File: src/rtl/fifo_umbral_pkg.sv
// Shared defaults for the threshold FIFO and the control machine that drives it:
// word/pointer widths and the thresholds loaded on reset.
package fifo_umbral_pkg;

    localparam int DATA_W_DEF   = 6;
    localparam int ADDR_W_DEF   = 3;
    localparam int UMB_BAJO_RST = 1;

    // Almost-full resets one below full so it warns before fifo_full does.
    function automatic int umb_alto_rst(input int addr_w);
        return (2 ** addr_w) - 1;
    endfunction

endpackage

File: src/rtl/fifo_umbral_memoria_fifo.sv
// FIFO storage: one write port and one registered read port.
// Data is read before it is written when both ports use the same address on one edge.
module memoria_fifo #(
    parameter int DATA_W = 6,
    parameter int ADDR_W = 3
) (
    input  logic              clk,
    input  logic              reset,
    input  logic              wr_en,
    input  logic [ADDR_W-1:0] wr_addr,
    input  logic [DATA_W-1:0] wr_data,
    input  logic              rd_en,
    input  logic [ADDR_W-1:0] rd_addr,
    output logic [DATA_W-1:0] rd_data
);

    logic [DATA_W-1:0] mem [2**ADDR_W];

    always_ff @(posedge clk) begin
        if (wr_en)
            mem[wr_addr] <= wr_data;
    end

    always_ff @(posedge clk) begin
        if (reset)
            rd_data <= '0;
        else if (rd_en)
            rd_data <= mem[rd_addr];
    end

endmodule

File: src/rtl/fifo_umbral.sv
// Synchronous FIFO with programmable almost-full/almost-empty thresholds and
// a sticky overflow/underflow flag that init or reset clears.
module fifo_umbral
    import fifo_umbral_pkg::*;
#(
    parameter int DATA_W = DATA_W_DEF,
    parameter int ADDR_W = ADDR_W_DEF,
    parameter int UMB_W  = ADDR_W + 1
) (
    input  logic              clk,
    input  logic              reset,
    input  logic              init,
    input  logic [UMB_W-1:0]  umbral_alto,
    input  logic [UMB_W-1:0]  umbral_bajo,
    input  logic              push,
    input  logic [DATA_W-1:0] data_in,
    input  logic              pop,
    output logic [DATA_W-1:0] data_out,
    output logic              valid_out,
    output logic              fifo_empty,
    output logic              fifo_full,
    output logic              almost_full,
    output logic              almost_empty,
    output logic              fifo_error,
    output logic [UMB_W-1:0]  count
);

    localparam logic [UMB_W-1:0] DEPTH_U    = UMB_W'(2 ** ADDR_W);
    localparam logic [UMB_W-1:0] ALTO_RST_U = UMB_W'(umb_alto_rst(ADDR_W));
    localparam logic [UMB_W-1:0] BAJO_RST_U = UMB_W'(UMB_BAJO_RST);

    logic [ADDR_W-1:0] wr_ptr;
    logic [ADDR_W-1:0] rd_ptr;
    logic [UMB_W-1:0]  cnt;
    logic [UMB_W-1:0]  umb_alto_q;
    logic [UMB_W-1:0]  umb_bajo_q;
    logic              push_ok;
    logic              pop_ok;
    logic              err_evt;

    // A push at full is still accepted when a pop frees the slot on the same edge.
    assign pop_ok  = pop && (cnt != '0);
    assign push_ok = push && ((cnt != DEPTH_U) || pop_ok);
    assign err_evt = (push && !push_ok) || (pop && !pop_ok);

    memoria_fifo #(
        .DATA_W (DATA_W),
        .ADDR_W (ADDR_W)
    ) u_mem (
        .clk     (clk),
        .reset   (reset),
        .wr_en   (push_ok),
        .wr_addr (wr_ptr),
        .wr_data (data_in),
        .rd_en   (pop_ok),
        .rd_addr (rd_ptr),
        .rd_data (data_out)
    );

    always_ff @(posedge clk) begin
        if (reset) begin
            wr_ptr     <= '0;
            rd_ptr     <= '0;
            cnt        <= '0;
            valid_out  <= 1'b0;
            fifo_error <= 1'b0;
            umb_alto_q <= ALTO_RST_U;
            umb_bajo_q <= BAJO_RST_U;
        end else begin
            valid_out <= pop_ok;
            if (push_ok)
                wr_ptr <= wr_ptr + 1'b1;
            if (pop_ok)
                rd_ptr <= rd_ptr + 1'b1;
            case ({push_ok, pop_ok})
                2'b10:   cnt <= cnt + 1'b1;
                2'b01:   cnt <= cnt - 1'b1;
                default: cnt <= cnt;
            endcase
            if (init) begin
                umb_alto_q <= umbral_alto;
                umb_bajo_q <= umbral_bajo;
            end
            // A fault in the init cycle must survive the clear.
            if (err_evt)
                fifo_error <= 1'b1;
            else if (init)
                fifo_error <= 1'b0;
        end
    end

    assign count        = cnt;
    assign fifo_empty   = (cnt == '0);
    assign fifo_full    = (cnt == DEPTH_U);
    assign almost_full  = (cnt >= umb_alto_q);
    assign almost_empty = (cnt <= umb_bajo_q);

endmodule
File: config.mk
export PLATFORM = ihp-sg13g2
export DESIGN_NAME = fifo_umbral
export DESIGN_NICKNAME = d
export VERILOG_FILES = /design/src/rtl/fifo_umbral_pkg.sv /design/src/rtl/fifo_umbral_memoria_fifo.sv /design/src/rtl/fifo_umbral.sv
export SDC_FILE = /design/constraint.sdc
export NUM_CORES = 1
export LEC_CHECK = 0
export BUFFER_PORTS_ARGS = -buffer_cell sg13g2_buf_2
export CAP_MARGIN = 20
export CORE_ASPECT_RATIO = 1.25
export CORE_MARGIN = 18
export CORE_UTILIZATION = 50
export DETAILED_ROUTE_END_ITERATION = 6
export GPL_TIMING_DRIVEN = 0
export PLACE_DENSITY = 0.85
export SYNTH_ARGS = -nofsm -noshare
export SYNTH_HDL_FRONTEND = slang
export SYNTH_SLANG_ARGS = --single-unit
File: constraint.sdc
create_clock -name clk -period 1.1 [get_ports clk]
set_clock_uncertainty 0.05 [all_clocks]
set_input_delay 0.055 -clock clk [delete_from_list [all_inputs] [get_ports clk]]
set_output_delay 0.055 -clock clk [all_outputs]
set_load 0.01 [all_outputs]
* Word-level counts from Yosys, hierarchy flattened
Memory sizes are Yosys's and may differ from the RTL's. A register that Yosys moved wholly into a read port is not among the register bits. Index checks and enable logic that the tools add are counted.
Word-level totals: register bits after elaboration 20, bits in writable memories 48, input port bits 19, logic and storage cells 35, memories 1
Memories:
- u_mem.mem | words 8, width 6, rd ports 1, clocked after memory_dff 1, write ports 1, line fifo_umbral_memoria_fifo.sv:17 | logic [DATA_W-1:0] mem [2**ADDR_W];
Cells by class: $add $sub $neg 4, order comparisons 2, equal/unequal tests 4, muxes and demuxes 5, reductions and logical operators 12
Operator list (number):
- 4-bit one-hot mux with 2 select lines | 1
- 3-bit by 1-bit adder with 3-bit output, second input constant | 2
- 4-bit by 1-bit adder with 4-bit output, second input constant | 1
- 4-bit == test, second input constant | 1
- 4-bit greater-or-equal comparator | 1
- 4-bit <= comparator | 1
- 1-bit logical AND | 4
- 4-bit logical NOT | 1
- 1-bit 2-to-1 mux | 4
- 4-bit != test, second input constant | 1
- 2-bit nonzero test | 2
- 4-bit nonzero test | 1
- 4-bit by 1-bit subtractor with 4-bit output, second input constant | 1
- 2-bit by 1-bit == test with 1-bit output, second input constant | 1
- 2-bit == test, second input constant | 1
- 1-bit logical NOT | 2
- 1-bit logical OR | 2

* Longest topological paths before layout
Gate-level depths: netlist (run 1).
word-level depth 8, mapped depth 7

* By module
From an unflattened synthesis (run 1), not the netlist that was laid out.
Unflattened totals: cell total of the unflattened synthesis 333, area, all modules 6898.3 µm²
By module, submodules not included:
- memoria_fifo | instances 1, cells an instance 195, area each 4737.4 µm², sequential area each 2645.4 µm²
- fifo_umbral | instances 1, cells an instance 138, area each 2160.9 µm², sequential area each 979.8 µm²

* Worst setup path after synthesis (run 1)
No wires, ideal clock.
kind reg-to-reg, start point register cnt[1] (netlist: count[1]), end point memory u_mem.mem[1][0], setup time 0.122 ns, data arrival time 1.002 ns, data required time 0.928 ns, path slack -0.074 ns, stages on the path, launching flop included 6, path buffers 1, clock period less this slack 1.174 ns, cell sequence dfrbpq_1 -> nor3_2 -> and3_1 -> buf_4 -> nor4_2 -> mux2_1
On the way: word-level cells in the longest chain between the ends 6
Ends and longest elaborated chain:
- start: declaration | line fifo_umbral.sv:34 | logic [UMB_W-1:0] cnt;
- start signal: assignment | line fifo_umbral.sv:76 | 2'b10: cnt <= cnt + 1'b1;
- start signal: assignment | line fifo_umbral.sv:77 | 2'b01: cnt <= cnt - 1'b1;
- start signal: assignment | line fifo_umbral.sv:78 | default: cnt <= cnt;
- 4-bit nonzero test | line fifo_umbral.sv:42 | assign pop_ok = pop && (cnt != '0);
- 1-bit logical AND | line fifo_umbral.sv:42
- 1-bit logical OR (*) | line fifo_umbral.sv:43 | assign push_ok = push && ((cnt != DEPTH_U) || pop_ok);
- 1-bit logical AND (*) | line fifo_umbral.sv:43
- 1-bit 2-to-1 mux (*) | line fifo_umbral_memoria_fifo.sv:20 | if (wr_en)
- 1-bit 2-to-1 mux (not written as such) (*) | line fifo_umbral_memoria_fifo.sv:21 | mem[wr_addr] <= wr_data;
- end: declaration | line fifo_umbral_memoria_fifo.sv:17
Every way passes the cells marked *; elsewhere a longest branch is shown, timed or not.

* Worst setup path after layout (run 1)
start point register cnt[2] (netlist: count[2]), end point output almost_empty
On the way: word-level cells in the longest chain between the ends 1
Ends and longest elaborated chain:
- 4-bit <= comparator | line fifo_umbral.sv:96 | assign almost_empty = (cnt <= umb_bajo_q);
- end: declaration | line fifo_umbral.sv:23 | output logic almost_empty,
Every way passes these cells.

==> results of run 1 <==
-- cells in the final DEF, fill, tap and decap left out, types with 8 or more instances in the layout --
| master | n |
|---|---|
| nand3_1 | 8 |
| inv_1 | 16 |
| nor2_1 | 10 |
| mux2_1 | 50 |
| tiehi | 74 |
| dfrbpq_1 | 68 |
| dlygate4sd3_1 | 21 |
| buf_1 | 30 |
| nor2b_1 | 8 |
| a21oi_1 | 21 |
| mux4_1 | 12 |
| buf_2 | 36 |
| nand2_1 | 21 |
| o21ai_1 | 15 |
| buf_8 | 29 |
-- synth_stat cells --
| cell type | number |
|---|---|
| tiehi | 1 |
| a21oi_1 | 23 |
| xor2_1 | 2 |
| nor3_1 | 2 |
| nand2b_1 | 2 |
| a221oi_1 | 3 |
| buf_8 | 2 |
| xnor2_1 | 2 |
| mux4_1 | 12 |
| buf_4 | 5 |
| buf_1 | 5 |
| nand4_1 | 5 |
| nor4_1 | 2 |
| dfrbpq_1 | 74 |
| nand2_1 | 21 |
| and4_1 | 2 |
| or4_2 | 1 |
| a22oi_1 | 3 |
| or2_1 | 2 |
| mux2_1 | 50 |
| o21ai_1 | 15 |
| and3_1 | 2 |
| nor2b_1 | 8 |
| buf_2 | 9 |
| nand3b_1 | 3 |
| nand3_1 | 8 |
| nor3_2 | 2 |
| inv_1 | 15 |
| and2_1 | 2 |
| nor2_1 | 10 |
| or4_1 | 1 |
| nor4_2 | 1 |
-- kinds of logic (layout without fill, tap and decap cells) --
group / after synthesis / after routing / synth area share
xor gates and xnor gates: 4 / 4 / 0.00894
muxes: 62 / 62 / 0.210
other: 1 / 74 / 0.00112
AOI/OAI and AO/OA: 44 / 44 / 0.0648
and+or+nand+nor: 74 / 74 / 0.107
DFF: 74 / 74 / 0.558
buffers and inverters: 36 / 144 / 0.0492
-- final cells by class --
| type | instances | area, µm² |
|---|---|---|
| Sequential cell | 74 | 3640 |
| Clock buffer | 17 | 392 |
| Clock inverter | 6 | 32.7 |
| Fill cell | 558 | 4060 |
| Inverter | 15 | 116 |
| Multi-Input combinational cell | 184 | 2550 |
| Tie cell | 74 | 537 |
| Buffer | 16 | 256 |
| Timing Repair Buffer | 90 | 1060 |
-- stage by stage --
step           hold slack (ns)   util  worst slack, ns
2_1_floorplan           0.0870      -           0.0127
3_5_place_dp             0.192  0.585           -0.471
4_1_cts                0.00382  0.671         -0.00672
6_report                0.0213  0.679          -0.0621
5_1_grt                 0.0174  0.679           -0.149
3_3_place_gp             0.189  0.578           -0.284
-- report_power, final --
group | internal (mW) | switching (mW)
logic | 0.567 | 0.366
registers | 4.06 | 0.126
clock network | 1.11 | 0.703
-- state kept, by name, summed over array words and instances (netlist names) --
signal / count
umb_alto_q: 4
fifo_error: 1
rd_ptr: 3
u_mem.rd_data: 6
count: 4
umb_bajo_q: 4
valid_out: 1
u_mem.mem: 48
wr_ptr: 3
-- worst max-delay path, cell delays in order (launching register included) --
cell,delay [ns]
dfrbpq_2,0.23
inv_2,0.08
a221oi_1,0.17
o21ai_1,0.13
buf_2,0.11
-- worst min path at each step --
stage | start | endpoint | slack, ns | depth (start not counted)
finish | push | count[0]$_SDFFE_PP0P_ | 0.02 | 4
CTS | push | count[0]$_SDFFE_PP0P_ | 0.004 | 4
global placement | umbral_bajo[1] | umb_bajo_q[1]$_SDFFE_PP0P_ | 0.19 | 3
global route | init | umb_bajo_q[2]$_SDFFE_PP0P_ | 0.02 | 4
detailed placement | umbral_bajo[2] | umb_bajo_q[2]$_SDFFE_PP0P_ | 0.19 | 3
floorplan | pop | valid_out$_SDFF_PP0_ | 0.09 | 2
-- routing by layer --
layer / vias to the layer above / part of all wire / track usage
Metal1: 1420 / - / -
Metal2: 1284 / 0.54 / 0.220
Metal3: 106 / 0.39 / 0.108
Metal4: 0 / 0.067 / 0.00233
Metal5: - / 0 / 0
-- timing repair --
item,4_1_cts,5_1_grt
resized for setup,35,11
pin swaps,16,13
hold buffers,21,0
setup buffers,19,12
endpoints found under the hold margin,61,0
setup endpoints to repair,62,60
gates cloned,0,0
==> impl_metrics.ini, run 1 <==
[drt]
drt_pass1_iterations = 4
drtIter0Drc = 217
drc = 0
wl_metal3_um = 4910
postRouteWirelength_um = 12600
wl_per_cell_um = 26.4
routed-wl-metal4_um = 842
vias = 2810
vias_per_cell = 5.90
ant_nets = 0
routedLengthmetal2_um = 6810

[setup_path]
required_ns = 1.00
critical_path_arrival_ns = 1.06
startpoint_type = flop
critPathMaxFanout = 7
crit-reg2reg-launch = count[1]$_SDFFE_PP0P_
crit_path_end_kind = output pin
rrSetupSlack_ns = -0.04
cp-endpoint = almost_empty
rr_worst_depth = 7
startpoint = count[2]$_SDFFE_PP0P_
timing.rr.end = u_mem.rd_data[0]$_SDFFE_PP0P_
timing_worst_setup_path_type = flop to output pin

[synthesis]
netlist.area_leader.share = 0.558
syn_inst = 295
synth_seq_cells = 74
seq_area_frac_synth = 0.558
yosysTopAreaCell = dfrbpq_1
yosys_warnings = 1
yosys-top-cells-area = dfrbpq_1 (56%), mux2_1 (14%), mux4_1 (7.0%)
syn-cell-area_um2 = 6490
synth.avg_cell_area_um2 = 22.0
yosysUniqueCellTypes = 32

[timing]
fin_ws_ns = -0.0621
final.min_clock_period_ns = 1.16
fin_setup_tns_ns = -1.37
finalCritPeriodShare = 1.06
max_freq_mhz = 861
hold_viol_final = 0
drv_fanout = 1
max_slew_margin = 0.909
worstMarginPinSlew_ns = 0.229
rsz0062_at_grt = true
slew_viol_final = 0
finalSetupViolations = 51

[power]
power.leakage_nw = 322
power.density_nw_per_um2 = 808
irDropWorstVdd_mv = 9.83
finalPower_mw = 6.93

[global_routing]
grt_max_degree = 17
grt_pass1_wl_um = 19300
grt_pass1_vias = 2823
grt_usage = 0.0786
grt_remaining_overflow = 0
antenna_found_initial = 0

[finish]
area_growth_pct = 32.1
insertedDiodeCount = 0
final_layout_size_suffix_gt1_frac = 0.189
final_area_um2 = 8580
final_cell_count_no_fill = 476
nets = 491

[cts]
root_buffer = buf_4
clk_latency_ns = 0.33
cts.sink_count = 74
clk_pin_slew_ns = 0.03
cts_tree = done
h-tree-depth = 4
cts_buffers = 17
clockBufferDepth = 2

[worst_hold_path]
hp-class = input pin to flop

[placement]
placed_area_um2 = 7390
dpl.cell_count = 410
routabilityCongestion = 0.507
io_buffer_count = 31
hpwl_um = 8290

[die]
taps = 0
std_cell_rows = 33
ios = 35
start_util = 0.514
core_area_um2 = 12600
die_h_um = 163
dieArea_um2 = 22500
die_x_um = 138

[run_status]
outcome = complete, but fails checks
violations = max-fanout violations, negative setup slack

[run]
cap_violations = 0
Power figures use the tool's default switching activity.
==> inputs of run 2 (changes only) <==
Settings changed: CORE_ASPECT_RATIO 1.25 to 0.6, PLACE_DENSITY 0.85 to 0.82.
Clock period 1.1 ns to 1.4 ns, I/O delays scaled along.
==> run 2 against run 1 <==
Effect of this change:
- the flow finishes with violations (max-fanout violations)
- register-to-register slack improved by 0.09 ns
- via count decreased by 6.6%
- largest cell class unchanged
- setup slack improved by 0.12 ns
- critical path type is now flop to flop
- routed wire length decreased by 1.2%
- hold slack got worse by 0.012 ns
==> impl_metrics.ini, run 2 (synthesized netlist as in run 1, its figures left out) <==
[power]
power.leakage_nw = 332
p_int_mw = 5.30
clkPwrFrac = 0.381
p_switching_mw = 1.09
finalPower_mw = 6.38
irDropWorstVdd_mv = 7.00
pwr-share-seq = 0.515
comb_power_share = 0.104
netSwitchingFraction = 0.170
power.density_nw_per_um2 = 749

[finish]
final_layout_size_suffix_gt1_frac = 0.166
fillers = 570
mostFrequentLayoutCells = dfrbpq_1 (74), tiehi (74), mux2_1 (50), buf_2 (43), a21oi_1 (23)
top_regs = u_mem.mem: 48 flops, u_mem.rd_data: 6 flops
top_register = u_mem.mem
fin_util = 0.669
final_area_um2 = 8520
largest_reg_flops = 48
insertedDiodeCount = 0
area_growth_pct = 31.2
nets = 468

[setup_path]
crit_top_cell = buf_4
critical_path_arrival_ns = 1.46
startpoint = count[1]$_SDFFE_PP0P_
critical-path-max-stage-delay_ns = 0.23
timing_worst_setup_path_type = flop to flop
crit_path_end_kind = flop
rr_worst_depth = 9
cp-endpoint = u_mem.rd_data[1]$_SDFFE_PP0P_
slowest_stage = or4_2
required_ns = 1.52
crit-reg2reg-launch = count[1]$_SDFFE_PP0P_
rrSetupSlack_ns = 0.05
startpoint_type = flop
timing.rr.end = u_mem.rd_data[1]$_SDFFE_PP0P_
critPathMaxFanout = 8
worstPathCellList = buf_4 > or4_2 > buf_2 > and2_1 > buf_4 > buf_4 > buf_2 > o21ai_1 > a21oi_1

[global_routing]
antenna_found_initial = 0
top_usage_layer = Metal2
grt_remaining_overflow = 0
grt_use_metal4 = 0.00179
use_metal3 = 0.134
grt_max_degree = 17
grt_usage = 0.0772
grt_pass1_vias = 2790
grt_use_metal2 = 0.178
grt_pass1_wl_um = 19500

[placement]
dp_slack_ns = -0.178
io_buffer_count = 31
hpwl_um = 8710
placed_area_um2 = 7380
routabilityCongestion = 0.443

[run_status]
violations = max-fanout violations
outcome = complete, but fails checks

[timing]
finalCritPeriodShare = 0.962
max_freq_mhz = 742
hold_viol_final = 0
fin_ws_ns = 0.0531
finalSetupViolations = 0
slew_viol_final = 0
worstMarginPinSlew_ns = 0.337
max_slew_margin = 0.866
drv_fanout = 1
final.min_clock_period_ns = 1.35

[drt]
ant_nets = 0
drtIter0Drc = 170
vias_per_cell = 5.79
postRouteWirelength_um = 12400
drc = 0
wl_per_cell_um = 27.4
drt_pass1_iterations = 4
vias = 2624

[cts]
root_buffer = buf_8
clk_pin_slew_ns = 0.03
clk_latency_ns = 0.29
cts_tree = done
cts.sink_count = 74
clockBufferDepth = 2
cts_buffers = 17
h-tree-depth = 4

[die]
ios = 35
start_util = 0.510
die_x_um = 183
core_area_um2 = 12700
die_h_um = 124
std_cell_rows = 23
taps = 0
dieArea_um2 = 22800

[run]
cap_violations = 0

[worst_hold_path]
hp-class = input pin to flop
==> run 2: cell count changes in the layout (fill, tap and decap cells not counted), sizes merged <==
cell         previous run  this run
buf                   102        81
dlygate4sd3            21        19
==> run 2: repair_timing <==
item	CTS	global route
hold buffers	19	0
gates resized for setup	3	4
endpoints found under the setup margin	11	19
hold endpoints to repair	54	0
pin swaps	1	1
setup buffers	1	0
==> run 2: final cells by class <==
cell class	count	area (µm²)	share of cell area
Timing Repair Buffer	62	708	0.0831
Tie cell	74	537	0.0631
Buffer	21	238	0.0279
Clock buffer	17	749	0.0880
Multi-Input combinational cell	184	2540	0.299
Sequential cell	74	3630	0.426
Inverter	15	83.5	0.00980
Clock inverter	6	32.7	0.00383
==> run 2: worst max-delay path, delay by kind of cell (launching register included) <==
kind | cells | cell delay (ns)
simple gates | 2 | 0.32
buf+inv | 5 | 0.50
compound gates | 2 | 0.17
flops | 1 | 0.19
==> run 2: worst min path at each step <==
stage / from / end / cells past startpoint
floorplan: pop / valid_out$_SDFF_PP0_ / 2
global placement: umbral_bajo[1] / umb_bajo_q[1]$_SDFFE_PP0P_ / 3
detailed placement: umbral_alto[3] / umb_alto_q[3]$_SDFFE_PP0P_ / 3
CTS: pop / rd_ptr[2]$_SDFFE_PP0P_ / 4
global route: pop / rd_ptr[2]$_SDFFE_PP0P_ / 4
finish: pop / rd_ptr[2]$_SDFFE_PP0P_ / 4
==> run 2: per-layer routing <==
metal | share of wire | wire (µm)
Metal2 | 0.50 | 6240
Metal4 | 0.035 | 429
Metal5 | 0 | 0
Metal3 | 0.46 | 5740
==> run 2: per-stage QoR <==
stage / instances / TNS (ns) / hold WS (ns)
2_1_floorplan: 368 / 0 / 0.102
3_3_place_gp: 399 / -0.523 / 0.199
3_5_place_dp: 410 / -1.28 / 0.203
4_1_cts: 453 / 0 / 0.0141
5_1_grt: 453 / -0.0000151 / 0.0182
6_report: 453 / 0 / 0.00943
==> run 2: power groups by stage <==
stage	clock network, mW	logic, mW	registers, mW
2_1_floorplan	0	0.447	3.29
3_3_place_gp	0	0.580	3.31
3_5_place_dp	0	0.613	3.31
4_1_cts	2.46	0.654	3.29
5_1_grt	2.56	0.718	3.31
6_report	2.43	0.662	3.29
==> inputs of run 3 (changes only) <==
Settings changed: CELL_PAD_IN_SITES_DETAIL_PLACEMENT set to 1, CELL_PAD_IN_SITES_GLOBAL_PLACEMENT set to 2, CORE_UTILIZATION 50 to 46, PLACE_DENSITY 0.82 to 0.95.
==> run 3 against run 2 <==
Effect of this change:
- the run still ends with max-fanout violations unresolved
- total power grew 0.65%
- combinational power rose by 3%
- clock-buffer cell count unchanged
- routed wire length rose by 9.2%
- sequential share of layout area is 0.35 points lower
- cell count grew 0.66%
- sequential power hardly changed
- design area rose by 0.94%
- setup slack better by 0.042 ns
- critical endpoint is now u_mem.rd_data[0]$_SDFFE_PP0P_
- largest cell class unchanged
==> impl_metrics.ini, run 3 (synthesized netlist as in run 1, its figures left out) <==
[finish]
largest_reg_flops = 48
final_common_cell = tiehi
fin_util = 0.619
mostFrequentLayoutCells = tiehi (74), dfrbpq_1 (72), mux2_1 (50), buf_2 (42), a21oi_1 (23)
final_layout_size_suffix_gt1_frac = 0.175
nets = 471
insertedDiodeCount = 0
area_growth_pct = 32.4
top_register = u_mem.mem
top_regs = u_mem.mem: 48 flops, u_mem.rd_data: 6 flops

[global_routing]
grt_usage = 0.0799
grt_pass1_vias = 2945
grt_remaining_overflow = 0
grt_max_degree = 17
antenna_found_initial = 0
grt_pass1_wl_um = 21100

[setup_path]
crit_path_end_kind = flop
rr_worst_depth = 9
cp-endpoint = u_mem.rd_data[0]$_SDFFE_PP0P_
critical_path_depth = 9
slowest_stage = or4_2
required_ns = 1.53
crit-reg2reg-launch = count[1]$_SDFFE_PP0P_
timing.rr.end = u_mem.rd_data[0]$_SDFFE_PP0P_
startpoint_type = flop
critPathMaxFanout = 8
rrSetupSlack_ns = 0.1
crit_top_cell = buf_4
timing_worst_setup_path_type = flop to flop
worstPathBufferInverterCount = 5
critical-path-max-stage-delay_ns = 0.22
worstPathCellList = buf_4 > or4_2 > buf_2 > and2_1 > buf_4 > buf_4 > buf_4 > o21ai_1 > a21oi_1
startpoint = count[1]$_SDFFE_PP0P_
cp_top_family = buffers and inverters
critical_path_arrival_ns = 1.43

[power]
p_int_mw = 5.31
power.leakage_nw = 351
p_switching_mw = 1.12
pwr-share-seq = 0.513
netSwitchingFraction = 0.174
finalPower_mw = 6.42
power.density_nw_per_um2 = 747
clkPwrFrac = 0.381
irDropWorstVdd_mv = 9.12
comb_power_share = 0.106

[drt]
wl_metal3_um = 6320
drtIter0Drc = 157
drt_pass1_iterations = 5
wl_per_cell_um = 29.7
vias_per_cell = 5.88
vias = 2683
routedLengthmetal2_um = 6910
routed-wl-metal4_um = 330
top_layer_used = Metal4
drc = 0
ant_nets = 0
postRouteWirelength_um = 13600

[die]
dieArea_um2 = 24200
std_cell_rows = 24
die_x_um = 189
core_area_um2 = 13900
start_util = 0.467
taps = 0
ios = 35
die_h_um = 128

[cts]
cts_tree = done
clk_latency_ns = 0.30
cts.sink_count = 74
cts_buffers = 17
clockBufferDepth = 2
h-tree-depth = 4
clk_pin_slew_ns = 0.03
root_buffer = buf_8

[timing]
max_slew_margin = 0.892
hold_ws_ns = 0.133
hold_viol_final = 0
rsz0062_at_grt = false
finalSetupViolations = 0
max_freq_mhz = 767
finalCritPeriodShare = 0.932
final.min_clock_period_ns = 1.30
slew_viol_final = 0
worstMarginPinSlew_ns = 0.271
drv_fanout = 1
fin_ws_ns = 0.0954

[run_status]
outcome = complete, but fails checks
violations = max-fanout violations

[placement]
io_buffer_count = 31
hpwl_um = 9740
routabilityCongestion = 0.443
dp_slack_ns = -0.134

[worst_hold_path]
hp-start = init
hp-class = input pin to flop

[run]
cap_violations = 0
## run 3: cell types whose count changed in the layout (fill, tap and decap cells not counted), sizes merged
cell	previous run	this run
buf	81	82
dlygate4sd3	19	21
## run 3: stage by stage
stage | area [µm²] | TNS (ns) | cells
6_report | 8600 | 0 | 456
4_1_cts | 8560 | 0 | 456
3_3_place_gp | 7300 | -0.144 | 399
2_1_floorplan | 7020 | 0 | 368
3_5_place_dp | 7380 | -0.784 | 410
5_1_grt | 8600 | 0 | 456
## run 3: cell type report
| cell class | instances | area (µm²) |
|---|---|---|
| timing repair buffer | 65 | 778 |
| inverter | 15 | 83.5 |
| buffer | 21 | 243 |
| multi-input combinational | 184 | 2540 |
| tie | 74 | 537 |
| sequential | 74 | 3630 |
| clock inverter | 6 | 32.7 |
| clock buffer | 17 | 749 |
| fill | 836 | 5290 |
## run 3: timing repair
action / in CTS / in global routing
resized for setup: 3 / 11
hold buffers: 21 / 0
endpoints found under the hold margin: 50 / 0
endpoints found under the setup margin: 17 / 25
cloned: 0 / 0
setup buffers: 2 / 0
pin swaps: 2 / 1
## run 3: worst min path at each step
stage | end | slack [ns] | cells past startpoint
CTS | umb_bajo_q[2]$_SDFFE_PP0P_ | 0.11 | 4
finish | umb_bajo_q[2]$_SDFFE_PP0P_ | 0.13 | 4
detailed placement | umb_bajo_q[1]$_SDFFE_PP0P_ | 0.20 | 3
global placement | umb_bajo_q[1]$_SDFFE_PP0P_ | 0.20 | 3
floorplan | valid_out$_SDFF_PP0_ | 0.10 | 2
global route | umb_bajo_q[2]$_SDFFE_PP0P_ | 0.17 | 4
## run 3: worst reg2reg max path: stages, from the launching register on
cell,delay [ns]
dfrbpq_1,0.18
buf_4,0.10
or4_2,0.23
buf_2,0.12
and2_1,0.09
buf_4,0.08
buf_4,0.08
buf_4,0.10
o21ai_1,0.11
a21oi_1,0.05
## run 3: power groups by stage
stage | registers, mW | logic, mW | clock network (mW)
2_1_floorplan | 3.29 | 0.447 | 0
6_report | 3.29 | 0.682 | 2.45
4_1_cts | 3.29 | 0.673 | 2.48
5_1_grt | 3.31 | 0.745 | 2.58
3_3_place_gp | 3.31 | 0.590 | 0
3_5_place_dp | 3.32 | 0.627 | 0
## run 3: layer usage
metal   global-route usage  up-vias
Metal1                   -     1376
Metal4                   0        0
Metal2               0.198     1243
Metal5                   0        -
Metal3               0.131       64
